===== src/rtl/quadrature_oscillator_agc_if.sv =====
// Control/data bundle of the quadrature oscillator: coefficients, init values, mode bits and state outputs.
// Latency: none (plain wiring bundle).
// Backpressure: none; the oscillator is free-running and the consumer samples on sample_valid.
interface quadrature_oscillator_agc_if #(
  parameter int WIDTH = 8,
  parameter int DIV_W = 8
);
  logic                    load;
  logic                    enable;
  logic                    agc_en;
  logic        [DIV_W-1:0] rate;
  logic signed [WIDTH-1:0] re_coeff;
  logic signed [WIDTH-1:0] im_coeff;
  logic signed [WIDTH-1:0] power;
  logic signed [WIDTH-1:0] accu_re_init;
  logic signed [WIDTH-1:0] accu_im_init;
  logic signed [WIDTH-1:0] accu_re;
  logic signed [WIDTH-1:0] accu_im;
  logic                    sample_valid;
  logic                    sat_flag;
  logic                    running;

  // Controller side: drives configuration, observes the oscillator state
  modport master (
    output load, enable, agc_en, rate, re_coeff, im_coeff, power, accu_re_init, accu_im_init,
    input  accu_re, accu_im, sample_valid, sat_flag, running
  );

  // Oscillator side
  modport slave (
    input  load, enable, agc_en, rate, re_coeff, im_coeff, power, accu_re_init, accu_im_init,
    output accu_re, accu_im, sample_valid, sat_flag, running
  );
endinterface


===== src/rtl/quadrature_oscillator_agc.sv =====
// Complex rotator oscillator with optional AGC toward a target power, saturation and a sticky flag.
// Latency: state updates on the step edge; sample_valid pulses in the cycle after each step.
// Backpressure: none; enable=0 freezes state and divider, no valid pulses while frozen.
module quadrature_oscillator_agc #(
  parameter int WIDTH     = 8,
  parameter int FRAC      = WIDTH - 1,
  parameter int DIV_W     = 8,
  parameter int AGC_SHIFT = 4
) (
  input logic                       clk,
  input logic                       rst,
  quadrature_oscillator_agc_if.slave bus
);

  // Working width: wide enough that products of rotated state and error never overflow.
  localparam int XW = 4 * WIDTH + 8;

  localparam logic [0:0] ST_IDLE = 1'b0;
  localparam logic [0:0] ST_RUN  = 1'b1;

  localparam logic signed [XW-1:0] MAXV = {{(XW-WIDTH+1){1'b0}}, {(WIDTH-1){1'b1}}};
  localparam logic signed [XW-1:0] MINV = {{(XW-WIDTH+1){1'b1}}, {(WIDTH-1){1'b0}}};

  logic signed [WIDTH-1:0] r_accu_re;
  logic signed [WIDTH-1:0] r_accu_im;
  logic                    r_valid;
  logic                    r_sat;
  logic [0:0]              r_state;
  logic [DIV_W-1:0]        r_div_cnt;

  logic                    w_step;
  logic signed [XW-1:0]    w_re, w_im, w_cre, w_cim, w_pwr;
  logic signed [XW-1:0]    w_rot_re, w_rot_im, w_mag2, w_err;
  logic signed [XW-1:0]    w_corr_re, w_corr_im, w_nxt_re, w_nxt_im;
  logic signed [WIDTH-1:0] w_sat_re, w_sat_im;
  logic                    w_clip_re, w_clip_im;

  function automatic logic signed [XW-1:0] sx(input logic signed [WIDTH-1:0] v);
    return {{(XW-WIDTH){v[WIDTH-1]}}, v};
  endfunction

  assign w_re  = sx(r_accu_re);
  assign w_im  = sx(r_accu_im);
  assign w_cre = sx(bus.re_coeff);
  assign w_cim = sx(bus.im_coeff);
  assign w_pwr = sx(bus.power);

  // A step fires when running, enabled, and the divider has reached the programmed rate.
  assign w_step = (r_state == ST_RUN) && bus.enable && (r_div_cnt >= bus.rate);

  // Full-precision rotation plus AGC correction; >>> floors because all operands are signed.
  always_comb begin
    w_rot_re  = (w_re * w_cre - w_im * w_cim) >>> FRAC;
    w_rot_im  = (w_re * w_cim + w_im * w_cre) >>> FRAC;
    w_mag2    = (w_re * w_re + w_im * w_im) >>> FRAC;
    w_err     = w_pwr - w_mag2;
    w_corr_re = '0;
    w_corr_im = '0;
    if (bus.agc_en) begin
      w_corr_re = (w_rot_re * w_err) >>> (FRAC + AGC_SHIFT);
      w_corr_im = (w_rot_im * w_err) >>> (FRAC + AGC_SHIFT);
    end
    w_nxt_re = w_rot_re + w_corr_re;
    w_nxt_im = w_rot_im + w_corr_im;
  end

  // Clamp each component to the signed WIDTH range and report any clipping.
  always_comb begin
    w_clip_re = 1'b1;
    w_clip_im = 1'b1;
    if (w_nxt_re > MAXV)      w_sat_re = MAXV[WIDTH-1:0];
    else if (w_nxt_re < MINV) w_sat_re = MINV[WIDTH-1:0];
    else begin
      w_sat_re  = w_nxt_re[WIDTH-1:0];
      w_clip_re = 1'b0;
    end
    if (w_nxt_im > MAXV)      w_sat_im = MAXV[WIDTH-1:0];
    else if (w_nxt_im < MINV) w_sat_im = MINV[WIDTH-1:0];
    else begin
      w_sat_im  = w_nxt_im[WIDTH-1:0];
      w_clip_im = 1'b0;
    end
  end

  // State, divider and flags: reset beats load, load beats step.
  always_ff @(posedge clk) begin
    if (rst) begin
      r_accu_re <= '0;
      r_accu_im <= '0;
      r_valid   <= 1'b0;
      r_sat     <= 1'b0;
      r_state   <= ST_IDLE;
      r_div_cnt <= '0;
    end else if (bus.load) begin
      r_accu_re <= bus.accu_re_init;
      r_accu_im <= bus.accu_im_init;
      r_valid   <= 1'b0;
      r_sat     <= 1'b0;
      r_state   <= ST_RUN;
      r_div_cnt <= '0;
    end else if (w_step) begin
      r_accu_re <= w_sat_re;
      r_accu_im <= w_sat_im;
      r_valid   <= 1'b1;
      r_sat     <= r_sat | w_clip_re | w_clip_im;
      r_div_cnt <= '0;
    end else begin
      r_valid <= 1'b0;
      if ((r_state == ST_RUN) && bus.enable) r_div_cnt <= r_div_cnt + 1'b1;
    end
  end

  assign bus.accu_re      = r_accu_re;
  assign bus.accu_im      = r_accu_im;
  assign bus.sample_valid = r_valid;
  assign bus.sat_flag     = r_sat;
  assign bus.running      = (r_state == ST_RUN);

endmodule

===== src/flat_wrapper.sv =====
// flat-port wrapper written by rule: the top's interface ports become plain ports
module quadrature_oscillator_agc_flat 
#(
  parameter int WIDTH     = 8,
  parameter int FRAC      = WIDTH - 1,
  parameter int DIV_W     = 8,
  parameter int AGC_SHIFT = 4
)
  (clk, rst, bus_load, bus_enable, bus_agc_en, bus_rate, bus_re_coeff, bus_im_coeff, bus_power, bus_accu_re_init, bus_accu_im_init, bus_accu_re, bus_accu_im, bus_sample_valid, bus_sat_flag, bus_running);
  quadrature_oscillator_agc_if #(.WIDTH(WIDTH), .DIV_W(DIV_W)) bus_i ();
  input logic clk;
  input logic rst;
  input wire logic [$bits(bus_i.load)-1:0] bus_load;
  input wire logic [$bits(bus_i.enable)-1:0] bus_enable;
  input wire logic [$bits(bus_i.agc_en)-1:0] bus_agc_en;
  input wire logic [$bits(bus_i.rate)-1:0] bus_rate;
  input wire logic [$bits(bus_i.re_coeff)-1:0] bus_re_coeff;
  input wire logic [$bits(bus_i.im_coeff)-1:0] bus_im_coeff;
  input wire logic [$bits(bus_i.power)-1:0] bus_power;
  input wire logic [$bits(bus_i.accu_re_init)-1:0] bus_accu_re_init;
  input wire logic [$bits(bus_i.accu_im_init)-1:0] bus_accu_im_init;
  output wire logic [$bits(bus_i.accu_re)-1:0] bus_accu_re;
  output wire logic [$bits(bus_i.accu_im)-1:0] bus_accu_im;
  output wire logic [$bits(bus_i.sample_valid)-1:0] bus_sample_valid;
  output wire logic [$bits(bus_i.sat_flag)-1:0] bus_sat_flag;
  output wire logic [$bits(bus_i.running)-1:0] bus_running;
  assign bus_i.load = bus_load;
  assign bus_i.enable = bus_enable;
  assign bus_i.agc_en = bus_agc_en;
  assign bus_i.rate = bus_rate;
  assign bus_i.re_coeff = bus_re_coeff;
  assign bus_i.im_coeff = bus_im_coeff;
  assign bus_i.power = bus_power;
  assign bus_i.accu_re_init = bus_accu_re_init;
  assign bus_i.accu_im_init = bus_accu_im_init;
  assign bus_accu_re = bus_i.accu_re;
  assign bus_accu_im = bus_i.accu_im;
  assign bus_sample_valid = bus_i.sample_valid;
  assign bus_sat_flag = bus_i.sat_flag;
  assign bus_running = bus_i.running;
  quadrature_oscillator_agc #(.WIDTH(WIDTH), .FRAC(FRAC), .DIV_W(DIV_W), .AGC_SHIFT(AGC_SHIFT)) u_core (.clk(clk), .rst(rst), .bus(bus_i));
endmodule

===== config.mk =====
export PLATFORM = asap7
export DESIGN_NAME = quadrature_oscillator_agc_flat
export DESIGN_NICKNAME = d
export VERILOG_FILES = /design/src/rtl/quadrature_oscillator_agc_if.sv /design/src/rtl/quadrature_oscillator_agc.sv /design/src/flat_wrapper.sv
export SDC_FILE = /design/constraint.sdc
export NUM_CORES = 2
export LEC_CHECK = 0
export ABC_AREA = 1
export ABC_CLOCK_PERIOD_IN_PS = 3660
export BUFFER_PORTS_ARGS = -buffer_cell BUFx2_ASAP7_75t_R
export CORE_ASPECT_RATIO = 0.9
export CORE_MARGIN = 1
export CORE_UTILIZATION = 55
export CORNER = TC
export DETAILED_ROUTE_END_ITERATION = 10
export PLACE_DENSITY = 0.82
export SKIP_LAST_GASP = 1
export SLEW_MARGIN = 5
export SYNTH_ARGS = -nofsm -noshare
export SYNTH_HDL_FRONTEND = slang
export SYNTH_SLANG_ARGS = --single-unit

===== constraint.sdc =====
# times in ps, capacitances in fF
create_clock -name clk -period 3660 [get_ports clk]
set_clock_uncertainty 10 [all_clocks]
set_input_delay 366 -clock clk [delete_from_list [all_inputs] [get_ports clk]]
set_output_delay 366 -clock clk [all_outputs]
set_load 5 [all_outputs]

Yosys cells after proc, flatten, opt, wreduce, memory -nomap -nowiden
Cells that the tools add are included.
- add/subtract/negate cells: 7
- $mul: 8
- order comparisons: 5
- mux-type cells: 15
- bitwise logic cells: 2
- reductions and logical operators: 5
- operator list (operator ; count):
    $mul A8 B8 Y16 ; 6
    $add A10 B40 Y40 ; 2
    $gt A40 B8 Y1 const B ; 2
    $lt A40 B8 Y1 const B ; 2
    $mux W40 ; 2
    $mux W8 ; 8
    $mul A10 B11 Y21 ; 2
    $add A16 B16 Y17 ; 2
    $sub A16 B16 Y17 ; 1
    $sub A8 B10 Y11 ; 1
    $add A8 B1 Y8 const B ; 1
    $ge A8 B8 Y1 ; 1
    $mux W1 ; 5
    $reduce_or A3 Y1 ; 1
    $logic_and A1 B1 Y1 ; 2
    $or A1 B1 Y1 ; 2
    $reduce_bool A2 Y1 ; 1
    $reduce_or A2 Y1 ; 1
- register bits: 27
- word-level logic and storage cells: 48

Depth between registers and ports, before layout
- depth after elaboration: 11
- gate-level depth with buffers: 71

Worst setup path before layout
No wires, ideal clock.
- path kind: input to register
- start point: input port bus_re_coeff[2]
- end point: register u_core.r_sat, in the netlist u_core.bus.sat_flag
- library setup time: 20.6 ps
- arrival: 2083.6 ps
- required time: 3629.4 ps
- slack: 1545.8 ps
- stages on the path: 59
- path through: BUFx2 INVx1 BUFx2 NOR2x1 FAx1 INVx1 FAx1 INVx1 FAx1 INVx1 FAx1 INVx1 FAx1 FAx1 XNOR2x2 AND2x2 AO221x1 FAx1 [... 23 more ...] NAND2x1 INVx1 NOR2x1 INVx1 NAND2x1 NAND2x1 INVx1 OAI21x1 INVx1 OAI21x1 FAx1 NAND2x1 NOR3x1 AOI21x1 NOR3x1 NAND2x1 OAI21x1 NAND2x1
- word-level cells in the longest chain between the ends: 10
- ends and longest elaborated chain (item ; RTL line ; text):
    start: declaration ; flat_wrapper.sv:17 ; input wire logic [$bits(bus_i.re_coeff)-1:0] bus_re_coeff;
    $mul A8 B8 Y16 ; quadrature_oscillator_agc.sv:53 ; w_rot_re = (w_re * w_cre - w_im * w_cim) >>> FRAC;
    $sub A16 B16 Y17 ; quadrature_oscillator_agc.sv:53 ;
    $mul A10 B11 Y21 ; quadrature_oscillator_agc.sv:60 ; w_corr_re = (w_rot_re * w_err) >>> (FRAC + AGC_SHIFT);
    $mux W40 ; quadrature_oscillator_agc.sv:59 ; if (bus.agc_en) begin
    $add A10 B40 Y40 ; quadrature_oscillator_agc.sv:63 ; w_nxt_re = w_rot_re + w_corr_re;
    $lt A40 B8 Y1 ; quadrature_oscillator_agc.sv:72 ; else if (w_nxt_re < MINV) w_sat_re = MINV[WIDTH-1:0];
    $mux W1 ; quadrature_oscillator_agc.sv:72 ;
    $mux W1 ; quadrature_oscillator_agc.sv:71 ; if (w_nxt_re > MAXV) w_sat_re = MAXV[WIDTH-1:0];
    $or A1 B1 Y1 ; quadrature_oscillator_agc.sv:105 ; r_sat <= r_sat | w_clip_re | w_clip_im;
    $or A1 B1 Y1 * ; quadrature_oscillator_agc.sv:105 ;
    end signal: assignment ; quadrature_oscillator_agc.sv:105 ;
    end: declaration ; quadrature_oscillator_agc.sv:27 ; logic r_sat;
Mark *: on every way between the ends. The rest lies on a longest branch, timed or not.
A chain may end at the register's enable or synchronous reset.

Worst setup path in the final report
- start point: input port bus_re_coeff[6]
- end point: register u_core.r_sat, in the netlist u_core.bus.sat_flag
The elaborated chain is that of the path after synthesis.

==> results.sh <==
export IMPL_routed_wl_m3_um=4110
export IMPL_gp_congestion=0.625
export IMPL_clock_latency_ps=49
export IMPL_cts_tree="done"
export IMPL_clockBufferDepth=2
export IMPL_num_rows=92
export IMPL_fin_crit_ps=2226
export IMPL_synth_area_um2=387
export IMPL_drive_gt1_frac=0.228
export IMPL_drtAntennaViolNets=0
export IMPL_yosysTopAreaCell="FAx1"
export IMPL_finalMaxSlewViolations=0
export IMPL_dpl_hpwl_um=6960
export IMPL_wl_m2_um=2450
export IMPL_cts_made_buffers=3
export IMPL_htreeDepth=1
export IMPL_mostFrequentLayoutCells="971 x INVx1, 474 x FAx1, 428 x NOR2x1"
export IMPL_rsz0062_at_grt="no"
export IMPL_status="finished clean"
export IMPL_whs_endpoint="u_core.bus.sat_flag"
export IMPL_start_util=0.557
export IMPL_clkSinkCount=27
export IMPL_tns_ps=0
export IMPL_crit_path_end_kind="flip-flop"
export IMPL_ys_ff_latch=27
export IMPL_finalHoldViolations=0
export IMPL_grt_overflow_total=0
export IMPL_die_w_um=29.9
export IMPL_cts_reportedPaths_clkPinSlew_ps=20
export IMPL_diodes=0
export IMPL_critPathMaxStageDelay_ps=110
export IMPL_postCtsSetupRepairBufs=0
export IMPL_cap_violations=0
export IMPL_syn_avg_cell_area_um2=0.105
export IMPL_yosys_cell_types_count=46
export IMPL_yosys_area_top_type_share=0.250
export IMPL_die_height_um=27.2
export IMPL_layout_commonest_cell="INVx1"
export IMPL_holdCritStartpoint="u_core.bus.sat_flag"
export IMPL_crit_required_ps=3688
export IMPL_slew_headroom=0.332
export IMPL_first_pass_iters=5
export IMPL_grt_pass1_wl_um=13400
export IMPL_fmax_mhz=449
export IMPL_remaining_drc_errors=0
export IMPL_hp_class="flip-flop to flip-flop"
export IMPL_r2r_end="u_core.bus.sat_flag"
export IMPL_routed_via_count=27709
export IMPL_slowest_stage="FAx1"
export IMPL_tightest_slew_ps=214
export IMPL_cp_start_kind="primary input"
export IMPL_setup_viol=0
export IMPL_path_class="primary input to flip-flop"
export IMPL_yosysSeqAreaShare=0.0204
export IMPL_r2r_start="u_core.bus.accu_re[3]"
export IMPL_wl_per_cell_um=2.11
export IMPL_syn_inst=3683
export IMPL_root_buffer="BUFx8"
export IMPL_yosys_warnings=1
export IMPL_rrSetupSlack_ps=1443
export IMPL_drt_iter0_markers=598
export IMPL_routed_wl_m4_um=1470
export IMPL_placed_area_um2=391
export IMPL_synth_flop_cell="DFFHQNx1"
export IMPL_ys_async_sr_fraction=0
export IMPL_worstPathArrival_ps=2254
export IMPL_grt_max_degree=33
export IMPL_cts_hold_fix_buffers=0
export IMPL_grt_pass1_vias=26836
export IMPL_ios=72
export IMPL_wirelength_um=8230
export IMPL_avgViaCountPerCell=7.11
export IMPL_rr_worst_depth=65
export IMPL_synthToLayoutAreaGrowth_pct=1.29
export IMPL_fin_area_um2=392
export IMPL_io_buffers=71
export IMPL_grtUsageTotal=0.126
export IMPL_post_route_period_util=0.608
export IMPL_syn_nets=4210
export IMPL_cp_max_fo=13
export IMPL_fin_nets=4193
export IMPL_synthTopCellsByArea="FAx1 25%, XOR2x2 12%, INVx1 11%, NOR2x1 9.7%, NAND2x1 6.5%"
export IMPL_worstHoldPathCells=3
export IMPL_post_cts_resized=0
export IMPL_dieArea_um2=813
export IMPL_core_um2=693
==> worst max-delay path: cells and delay by family <==
family                     cells  cell delay, ps
and+or+nand+nor               16             398
adders and majority gates     13             744
xor gates and xnor gates       1              53
AOI/OAI and AO/OA             13             371
buffers and inverters         14             309
==> per-stage QoR <==
step / util / instances / setup slack [ps] / hold WS (ps)
6_report: 0.565 / 3896 / 1434 / 64.4
5_1_grt: 0.565 / 3896 / 1334 / 67.6
4_1_cts: 0.565 / 3896 / 1448 / 65.2
3_5_place_dp: 0.563 / 3892 / 1393 / 65.0
3_3_place_gp: 0.563 / 3892 / 1414 / 64.8
2_1_floorplan: - / 3683 / 1546 / 72.1
==> cell usage after synthesis, drive strengths merged, types with 27 or more instances <==
master	n
AND2	220
AND3	86
AO21	106
AO32	34
AOI21	159
BUF	123
DFFHQN	27
FA	474
INV	989
NAND2	305
NAND3	43
NOR2	440
OA21	60
OAI21	145
XNOR2	49
XOR2	301
==> cell type report <==
type	count	area, um^2
Timing Repair Buffer	101	7.80
Clock buffer	4	0.962
Inverter	989	43.7
Multi-Input combinational cell	2544	324
Tap cell	231	6.74
Fill cell	3573	302
Sequential cell	27	7.87
==> per-layer routing <==
metal | share of wire | global-route usage
M7 | 0.00024 | 0.000344
M3 | 0.50 | 0.264
M6 | 0.00073 | 0.000381
M5 | 0.023 | 0.0152
M4 | 0.18 | 0.0466
M2 | 0.30 | 0.287
==> kinds of logic after synthesis <==
kind of cell / share of synthesized area
AOI/OAI and AO/OA: 0.159
buffers and inverters: 0.140
DFF: 0.0204
xor gates and xnor gates: 0.145
adders and majority gates: 0.256
and+or+nand+nor: 0.279
==> registers in the layout (all words and copies together) (netlist names) <==
signal                   count
u_core.bus.accu_im           8
u_core.bus.accu_re           8
u_core.r_div_cnt             8
u_core.bus.running           1
u_core.bus.sample_valid      1
u_core.bus.sat_flag          1
==> worst max path at each step <==
stage | slack (ps) | startpoint | endpoint | cells past startpoint
final | 1434 | bus_re_coeff[6] | u_core.bus.sat_flag | 57
after CTS | 1448 | bus_im_coeff[1] | u_core.bus.sat_flag | 54
after global placement | 1414 | bus_im_coeff[1] | u_core.bus.sat_flag | 54
after detailed placement | 1393 | bus_im_coeff[1] | u_core.bus.sat_flag | 54
after floorplan | 1546 | bus_re_coeff[2] | u_core.bus.sat_flag | 59
after global routing | 1334 | u_core.bus.accu_re[3] | u_core.bus.sat_flag | 65
Power is not shown: default switching activity piles up to over one toggle a cycle in this logic, so the estimate is an artifact.
